`src/rtl/f9pcap_unwrap_eth_pkg.sv`:
```
// Shared f9pcap wrapper layout: ETH/IP/UDP/f9phdr byte offsets and
// field constants, used by both the wrap and unwrap sides.
package f9pcap_unwrap_eth_pkg;

   localparam int WRAP_HDR_LENGTH = 58;
   localparam int F9PHDR_LENGTH   = 16;

   localparam int ETH_TYPE_OFS    = 12;
   localparam int IP_VER_OFS      = 14;
   localparam int IP_PROTO_OFS    = 23;
   localparam int IP_DST_OFS      = 30;
   localparam int UDP_DST_OFS     = 36;
   localparam int F9P_TTS_OFS     = 42;
   localparam int F9P_TTS_END     = 47;
   localparam int F9P_PORT_OFS    = 48;
   localparam int F9P_FLAGS_OFS   = 49;
   localparam int F9P_CAPLEN_OFS  = 50;

   localparam logic [15:0] ETHERTYPE_IPV4 = 16'h0800;
   localparam logic [7:0]  IP_VER_IHL     = 8'h45;
   localparam logic [7:0]  IP_PROTO_UDP   = 8'd17;
   localparam int F9PHDR_FLAG_FRAME_ERR   = 0;

   // Bytes without a filter rule always pass.
   function automatic logic hdr_byte_ok(
      input logic [5:0]  idx,
      input logic [7:0]  b,
      input logic [31:0] addr,
      input logic [15:0] port
   );
      logic ok;
      ok = 1'b1;
      unique case (1'b1)
         (idx == 6'(ETH_TYPE_OFS)):    ok = (b == ETHERTYPE_IPV4[15:8]);
         (idx == 6'(ETH_TYPE_OFS+1)):  ok = (b == ETHERTYPE_IPV4[7:0]);
         (idx == 6'(IP_VER_OFS)):      ok = (b == IP_VER_IHL);
         (idx == 6'(IP_PROTO_OFS)):    ok = (b == IP_PROTO_UDP);
         (idx == 6'(IP_DST_OFS)):      ok = (b == addr[31:24]);
         (idx == 6'(IP_DST_OFS+1)):    ok = (b == addr[23:16]);
         (idx == 6'(IP_DST_OFS+2)):    ok = (b == addr[15:8]);
         (idx == 6'(IP_DST_OFS+3)):    ok = (b == addr[7:0]);
         (idx == 6'(UDP_DST_OFS)):     ok = (b == port[15:8]);
         (idx == 6'(UDP_DST_OFS+1)):   ok = (b == port[7:0]);
         default:                      ok = 1'b1;
      endcase
      return ok;
   endfunction

endpackage

```
`src/rtl/f9pcap_unwrap_eth.sv`:
```
// Strips the ETH/IP/UDP/f9phdr wrapper from a filtered f9pcap stream
// and re-emits the captured frame with f9phdr fields as sideband.
import f9pcap_unwrap_eth_pkg::*;

module f9pcap_unwrap_eth #(
   parameter int TTS_WIDTH  = 48,
   parameter int CNT_WIDTH  = 16,
   parameter int HDR_LENGTH = WRAP_HDR_LENGTH
) (
   input  logic                 clk_in,
   input  logic                 rst_in,
   input  logic [31:0]          f9pcap_mcgroup_addr,
   input  logic [15:0]          f9pcap_mcgroup_port,
   input  logic                 i_valid_in,
   output logic                 i_ready_out,
   input  logic [7:0]           i_data_in,
   input  logic                 i_last_in,
   output logic                 o_valid_out,
   input  logic                 o_ready_in,
   output logic [7:0]           o_data_out,
   output logic                 o_last_out,
   output logic                 o_err_out,
   output logic [TTS_WIDTH-1:0] o_tts_out,
   output logic [7:0]           o_port_id_out,
   output logic [15:0]          o_cap_len_out,
   output logic [CNT_WIDTH-1:0] frames_ok_out,
   output logic [CNT_WIDTH-1:0] frames_drop_out
);

   typedef enum logic [1:0] {S_HDR, S_PAYLOAD, S_DISCARD} state_t;

   state_t state_q, state_d;

   logic [5:0]           hcnt_q;
   logic [15:0]          pcnt_q;
   logic                 rdy_q;
   logic                 match_q;
   logic                 ferr_q;
   logic [TTS_WIDTH-1:0] tts_sh;
   logic [7:0]           port_sh;
   logic [7:0]           flags_sh;
   logic [15:0]          cap_sh;

   logic in_acc, hdr_end, byte_ok, match_now, fwd, pay_last;

   assign in_acc    = i_valid_in & i_ready_out;
   assign hdr_end   = (hcnt_q == 6'(HDR_LENGTH-1));
   assign byte_ok   = hdr_byte_ok(hcnt_q, i_data_in,
                                  f9pcap_mcgroup_addr,
                                  f9pcap_mcgroup_port);
   assign match_now = ((hcnt_q == 6'd0) | match_q) & byte_ok;
   assign fwd       = match_now & (cap_sh != 16'd0) & ~i_last_in;
   assign pay_last  = (pcnt_q == 16'd1) | i_last_in;

   always_ff @(posedge clk_in or posedge rst_in) begin
      if (rst_in) state_q <= S_HDR;
      else        state_q <= state_d;
   end

   always_comb begin
      state_d = state_q;
      unique case (state_q)
         S_HDR: begin
            if (in_acc && hdr_end)
               state_d = fwd ? S_PAYLOAD
                             : (i_last_in ? S_HDR : S_DISCARD);
         end
         S_PAYLOAD: begin
            if (in_acc && pay_last)
               state_d = i_last_in ? S_HDR : S_DISCARD;
         end
         S_DISCARD: begin
            if (in_acc && i_last_in) state_d = S_HDR;
         end
         default: state_d = S_HDR;
      endcase
   end

   // Payload is a zero-latency pass-through so backpressure is combinational.
   always_comb begin
      i_ready_out = 1'b0;
      o_valid_out = 1'b0;
      o_data_out  = 8'd0;
      o_last_out  = 1'b0;
      o_err_out   = 1'b0;
      unique case (state_q)
         S_PAYLOAD: begin
            i_ready_out = o_ready_in;
            o_valid_out = i_valid_in;
            o_data_out  = i_data_in;
            o_last_out  = pay_last;
            o_err_out   = pay_last &
                          ((i_last_in & (pcnt_q > 16'd1)) | ferr_q);
         end
         default: i_ready_out = rdy_q;
      endcase
   end

   always_ff @(posedge clk_in or posedge rst_in) begin
      if (rst_in) begin
         rdy_q           <= 1'b0;
         hcnt_q          <= 6'd0;
         pcnt_q          <= 16'd0;
         match_q         <= 1'b0;
         ferr_q          <= 1'b0;
         tts_sh          <= '0;
         port_sh         <= 8'd0;
         flags_sh        <= 8'd0;
         cap_sh          <= 16'd0;
         o_tts_out       <= '0;
         o_port_id_out   <= 8'd0;
         o_cap_len_out   <= 16'd0;
         frames_ok_out   <= '0;
         frames_drop_out <= '0;
      end else begin
         rdy_q <= 1'b1;
         if (in_acc && state_q == S_HDR) begin
            hcnt_q  <= (hdr_end | i_last_in) ? 6'd0 : hcnt_q + 6'd1;
            match_q <= match_now;
            if (hcnt_q >= 6'(F9P_TTS_OFS) && hcnt_q <= 6'(F9P_TTS_END))
               tts_sh <= {tts_sh[TTS_WIDTH-9:0], i_data_in};
            if (hcnt_q == 6'(F9P_PORT_OFS))
               port_sh <= i_data_in;
            if (hcnt_q == 6'(F9P_FLAGS_OFS))
               flags_sh <= i_data_in;
            if (hcnt_q == 6'(F9P_CAPLEN_OFS) ||
                hcnt_q == 6'(F9P_CAPLEN_OFS+1))
               cap_sh <= {cap_sh[7:0], i_data_in};
            if (hdr_end && fwd) begin
               pcnt_q        <= cap_sh;
               ferr_q        <= flags_sh[F9PHDR_FLAG_FRAME_ERR];
               o_tts_out     <= tts_sh;
               o_port_id_out <= port_sh;
               o_cap_len_out <= cap_sh;
            end
            if ((hdr_end && !fwd) || (!hdr_end && i_last_in))
               if (~&frames_drop_out)
                  frames_drop_out <= frames_drop_out + 1'b1;
         end
         if (in_acc && state_q == S_PAYLOAD) begin
            pcnt_q <= pcnt_q - 16'd1;
            if (pay_last && ~&frames_ok_out)
               frames_ok_out <= frames_ok_out + 1'b1;
         end
         if (in_acc && state_q == S_DISCARD && i_last_in)
            hcnt_q <= 6'd0;
      end
   end

endmodule
```
`config.mk`:
```
export PLATFORM = asap7
export DESIGN_NAME = f9pcap_unwrap_eth
export DESIGN_NICKNAME = d
export VERILOG_FILES = /design/src/rtl/f9pcap_unwrap_eth_pkg.sv /design/src/rtl/f9pcap_unwrap_eth.sv
export SDC_FILE = /design/constraint.sdc
export NUM_CORES = 1
export LEC_CHECK = 0
export ABC_CLOCK_PERIOD_IN_PS = 740
export BUFFER_PORTS_ARGS = -buffer_cell BUFx2_ASAP7_75t_R
export CORE_MARGIN = 1
export CORE_UTILIZATION = 40
export CORNER = TC
export CTS_BUF_LIST = BUFx4_ASAP7_75t_R
export DETAILED_ROUTE_END_ITERATION = 16
export PLACE_DENSITY = 0.7
export SLEW_MARGIN = 0
export SYNTH_ARGS = -nofsm -noshare
export SYNTH_HDL_FRONTEND = slang
export SYNTH_SLANG_ARGS = --single-unit
```
`constraint.sdc`:
```
# times in ps, capacitances in fF
create_clock -name clk_in -period 740 [get_ports clk_in]
set_input_delay 111 -clock clk_in [delete_from_list [all_inputs] [get_ports clk_in]]
set_output_delay 111 -clock clk_in [all_outputs]
set_load 1 [all_outputs]
```
==> results of run 1 <==
-- metrics by stage --
| step | instances | instance area (µm²) | total power [mW] | worst slack (ps) |
|---|---|---|---|---|
| finish | 1534 | 178 | 0.558 | 187 |
| global route | 1534 | 178 | 0.579 | 177 |
| CTS | 1534 | 178 | 0.563 | 197 |
| detailed placement | 1467 | 172 | 0.306 | 202 |
| global placement | 1467 | 172 | 0.305 | 212 |
| floorplan | 1194 | 158 | 0.293 | 69.6 |
-- cell type report --
class,count,area [µm²],area share
flip-flops and latches,204,77.3,0.434
repair buffers,181,13.6,0.0762
well taps,142,4.14,0.0233
multi-input cells,593,61.4,0.345
tie cells,205,8.97,0.0504
inverters,142,6.30,0.0354
clock buffers,55,5.61,0.0315
clock inverters,12,0.700,0.00393
-- Yosys cell counts, types with 2 or more instances --
cell         instances
DFFASRHQNx1        204
INVx1              139
NAND2x1            120
OA21x2             111
AND2x2              68
AOI21x1             46
BUFx2               43
AND3x1              33
OAI21x1             25
AO21x1              23
XNOR2x2             21
AO32x1              20
AND4x1              18
OR3x1               18
OR4x1               18
NOR2x1              13
OR2x2                9
OR5x1                8
AO221x1              7
AND5x1               6
XOR2x2               6
BUFx3                5
OA222x2              4
AO22x1               3
INVx2                3
XNOR2x1              3
AOI211x1             2
BUFx6f               2
-- critical path, cell delays in order, from the launching register on --
cell and delay, ps:
DFFASRHQNx1 121, AND4x1 54, AO21x1 27, OA21x2 28, AND3x1 27, NAND2x1 66, NAND2x1 133, OAI21x1 28
AO222x2 46
-- logic make-up (layout without fill, tap and decap cells) --
family                    count (synthesis)  after routing  share of synthesized area
xor gates and xnor gates                 30             30                     0.0326
and+or+nand+nor                         316            316                      0.196
AOI/OAI and AO/OA                       247            247                      0.184
other                                     1            205                   0.000294
buffers and inverters                   192            390                     0.0679
DFF                                     204            204                      0.519
-- report_power, final --
| group | total [mW] | switching [mW] | internal [mW] |
|---|---|---|---|
| Combinational | 0.0546 | 0.0328 | 0.0216 |
| Sequential | 0.246 | 0.00879 | 0.237 |
| Clock | 0.258 | 0.123 | 0.135 |
-- sequential cells by signal (all words and copies together) (netlist names) --
name and flops:
frames_drop_out 16, ferr_q 1, match_q 1, port_sh 8, frames_ok_out 16, rdy_q 1, tts_sh 48, flags_sh 1
o_port_id_out 8, o_tts_out 48, pcnt_q 16, cap_sh 16, state_q 2, o_cap_len_out 16, hcnt_q 6
-- routing by layer --
metal	global-route usage	part of all wire
M2	0.186	0.36
M3	0.169	0.49
M4	0.0289	0.091
M5	0.0342	0.055
M6	0	0
M7	0	0
-- worst min path at each step --
| stage | from | endpoint | slack, ps | depth (start not counted) |
|---|---|---|---|---|
| floorplan | o_cap_len_out[9] | o_cap_len_out[9] | 56 | 1 |
| global placement | o_cap_len_out[9] | o_cap_len_out[9] | 60 | 1 |
| detailed placement | tts_sh[47] | tts_sh[47] | 60 | 1 |
| CTS | i_data_in[4] | port_sh[4] | 48 | 2 |
| global route | i_data_in[4] | port_sh[4] | 43 | 2 |
| finish | rst_in | o_tts_out[13] | 47 | 2 |
==> metrics.csv, run 1 <==
metric;value;unit
worst_pin_slew;267;ps
powerDensity;3140;nW/µm²
final_cell_mix;205 x TIEHIx1, 204 x DFFASRHQNx1, 176 x BUFx2, 138 x INVx1, 120 x NAND2x1;
synth_top_cell_area_share;0.519;
endpoint_kind;flop;
groute.usage.overall;0.0849;
rows;71;
r2r_end;pcnt_q[11];
ys_ff_latch;204;
r2r_cells;8;
rsz0062_at_grt;no;
final_common_cell;TIEHIx1;
endpoint;pcnt_q[11];
clock_skew;6.56;ps
fmax;1810;MHz
wl_per_cell;2.08;µm
leakagePower;146;nW
fin_crit;553;ps
synth.distinct_cells;40;
cts_buffer_depth;3;
io_buffers;176;
grt_pass1_vias;9586;
clkSinkCount;204;
min_path_type;in2async;
synth-main-ff-cell;DFFASRHQNx1;
path_clk_slew;18;ps
core;369;µm²
timing.final.crit_share;0.747;
cts_tree;done;
ant_nets;0;
crit_arrival;639;ps
grt_pass1_wl;5.01;mm
diodes;0;
criticalPathCategory;reg2reg;
viasPerCell;6.72;
peakVddDrop;0.839;mV
hold_viol;0;
startpoint_type;flop;
startpoint;hcnt_q[1];
synth_cells;990;
dr.first_iter.drc_count;255;
max_cap_violations;0;
async_flop_share;1.00;
dieArea;453;µm²
initial_core_util;0.404;
tns;0;ps
yosysSeqAreaShare;0.519;
nets;1427;
outcome;complete, no violations;
hpwl;2.28;mm
post-cts-setup-buffer-count;0;
io_pins;177;
cp.required;827;ps
gp_congestion;0.568;
die_x;21.3;µm
fin_hold_ws;46.6;ps
max_slew_margin;0.165;
clk_root_buffer_cell;BUFx4;
synth_warnings;1;
cts_buffers;39;
vias;10300;
yosys-top-cells-area;DFFASRHQNx1 52%, OA21x2 7.6%, NAND2x1 7.0%, INVx1 4.1%, AND2x2 4.0%;
htree_levels;2;
drive_gt1_frac;0.343;
wl;3.19;mm
synthesis.area;149;µm²
finish.utilization;0.483;
syn2layout_area_growth;19.6;%
wl_m4;291;µm
drc;0;
drv_slew;0;
n_fill_cell;1904;
setup_viol;0;
r2r_slack;187;ps
grt_max_degree;111;
syn_area_per_cell;0.150;µm²
cp_max_fo;26;
clk_latency;95;ps
cts_resized;0;
m2_length;1.16;mm
wl_m3;1.56;mm
fp.dieH;21.3;µm
reg2reg_from;hcnt_q[1];
yosysTopAreaCell;DFFASRHQNx1;
ctsHoldBuffers;0;
drt-pass1-iter-count;4;
grt-ovfl-total;0;
No activity file was read; power rests on OpenSTA's default activity.
==> run 2, diff against run 1 <==
ABC_CLOCK_PERIOD_IN_PS = 510   (was 740)
clock period = 510 ps   (was 740 ps; I/O delays follow)
==> run 2 against run 1 <==
  * Wire length is the same
  * Critical path depth is 1 higher
  * Hold slack lost 32 ps
  * Critical endpoint is now frames_drop_out[14]
  * Highest routed layer unchanged
==> metrics.csv, run 2 (synthesized netlist as in run 1, its figures left out) <==
metric;value;unit;change
vias;10500;;+1.8%
drive_gt1_frac;0.347;;+0.00375
clk_latency;94;ps;about the same
grt_pass1_wl;5.00;mm;-0.18%
cts_tree;done;;
hpwl;2.33;mm;+1.9%
grt-ovfl-total;0;;unchanged
timing.final.crit_share;0.892;;+0.145
initial_core_util;0.404;;unchanged
drc;0;;unchanged
cp_max_fo;13;;-50%
tns;0;ps;unchanged
outcome;complete, no violations;;
combPwrFrac;0.107;;+0.009
endpoint_kind;flop;;
rsz0062_at_grt;no;;
cp_slowest_cell;DFFASRHQNx1;;
die_x;21.3;µm;unchanged
clk_root_buffer_cell;BUFx4;;
cts_buffer_depth;3;;unchanged
final_cell_mix;205 x TIEHIx1, 204 x DFFASRHQNx1, 177 x BUFx2, 138 x INVx1, 120 x NAND2x1;;
hold_viol;0;;unchanged
setup_viol;0;;unchanged
path_clk_slew;19;ps;about the same
rows;71;;unchanged
crit_family;simple AND/OR/NAND/NOR gates;;
min_path_type;in2async;;
wl;3.19;mm;unchanged
fin_crit;455;ps;-97.8 ps
drv_slew;0;;unchanged
htree_levels;2;;unchanged
gp_congestion;0.562;;-1.2%
grt_pass1_vias;9631;;+0.47%
nets;1442;;+1.1%
groute.usage.overall;0.0846;;-0.000283
io_pins;177;;unchanged
clkSinkCount;204;;unchanged
diodes;0;;unchanged
powerDensity;4420;nW/µm²;+41%
power;0.790;mW;+42%
switching_share;0.287;;-0.00721
fmax;2200;MHz;+21%
cp_common_cell;OR4x1;;
drt-pass1-iter-count;4;;unchanged
worst_pin_slew;167;ps;-101 ps
grt_max_degree;88;;-21%
io_buffers;176;;unchanged
viasPerCell;6.81;;+1.3%
criticalPathCategory;reg2reg;;
crit_path_cell_trace;AND2x2, AO21x1, OR4x1, AND4x1, OR2x2, OR3x1, OR4x1, OR4x1, XNOR2x1;;
cp.required;583;ps;-243 ps
p_clk_frac;0.446;;-0.016
cts_buffers;37;;-5.1%
fp.dieH;21.3;µm;unchanged
dieArea;453;µm²;unchanged
crit_arrival;528;ps;-111 ps
syn2layout_area_growth;20.1;%;
internal_power;0.563;mW;+43%
seq_power_share;0.447;;+0.007
finish.utilization;0.485;;+0.00229
switchingPower;0.227;mW;+38%
max_slew_margin;0.479;;+0.314
worst_slack;55.1;ps;-132 ps
ant_nets;0;;unchanged
core;369;µm²;unchanged
place_ws;60.2;ps;-142 ps
max_cap_violations;0;;unchanged
dr.first_iter.drc_count;213;;-16%
cp_num_cells;9;;+1
top_regs;o_tts_out: 48 flops, tts_sh: 48 flops;;
r2r_cells;9;;+1
leakagePower;149;nW;+1.6%
peakVddDrop;1.43;mV;+71%
wl_per_cell;2.07;µm;-0.52%
final_common_cell;TIEHIx1;;
post-cts-setup-buffer-count;0;;unchanged
critical-path-max-stage-delay;97;ps;-37 ps
critical_path_buf_inv_count;0;;unchanged
startpoint_type;flop;;
clock_skew;7.36;ps;+0.801 ps
## run 2: layout make-up
type                            count  area [µm²]
Fill cell                        1903         190
Sequential cell                   204        77.3
Multi-Input combinational cell    593        61.4
Timing Repair Buffer              198        15.0
Tie cell                          205        8.97
Inverter                          142        6.31
Clock buffer                       53        5.41
Tap cell                          142        4.14
Clock inverter                      5       0.321
## run 2: path summary, 6_finish.rpt
path | from | endpoint | slack (ps)
max | hcnt_q[3] | frames_drop_out[14] | 55
min | rst_in | o_tts_out[14] | 15
max reg2reg | hcnt_q[3] | frames_drop_out[14] | 55
min reg2reg | o_cap_len_out[9] | o_cap_len_out[9] | 59
max in group asynchronous | rst_in | frames_drop_out[14] | 362
min in group clk_in | i_data_in[1] | port_sh[1] | 21
## run 2: power by group through the flow
stage               logic [mW]  registers (mW)  clock network (mW)
floorplan               0.0628           0.360                   0
finish                  0.0848           0.353               0.353
CTS                     0.0844           0.353               0.360
detailed placement      0.0842           0.362                   0
global route            0.0899           0.353               0.379
global placement        0.0835           0.362                   0
## run 2: stage by stage
step           instances  cell area [µm²]  hold slack, ps
2_1_floorplan       1194              158            56.1
3_3_place_gp        1483              173            58.6
3_5_place_dp        1483              173            58.8
4_1_cts             1541              179            1.08
5_1_grt             1542              179            9.02
6_report            1542              179            15.0
## run 2: what timing repair did
item | CTS | global route
resized for setup | 0 | 0
hold endpoints to repair | 0 | 12
hold buffers | 0 | 1
## run 2: layer usage
metal  wire length [µm]  GRT usage
M4                  295     0.0260
M2                 1160      0.189
M7                    0          0
M6                    0          0
M3                 1580      0.172
M5                  148     0.0274
## run 2: worst reg2reg max path, stage by stage (launching register included)
cell         delay (ps)
DFFASRHQNx1          97
AND2x2               41
AO21x1               23
OR4x1                49
AND4x1               26
OR2x2                27
OR3x1                52
OR4x1                58
OR4x1                48
XNOR2x1              14
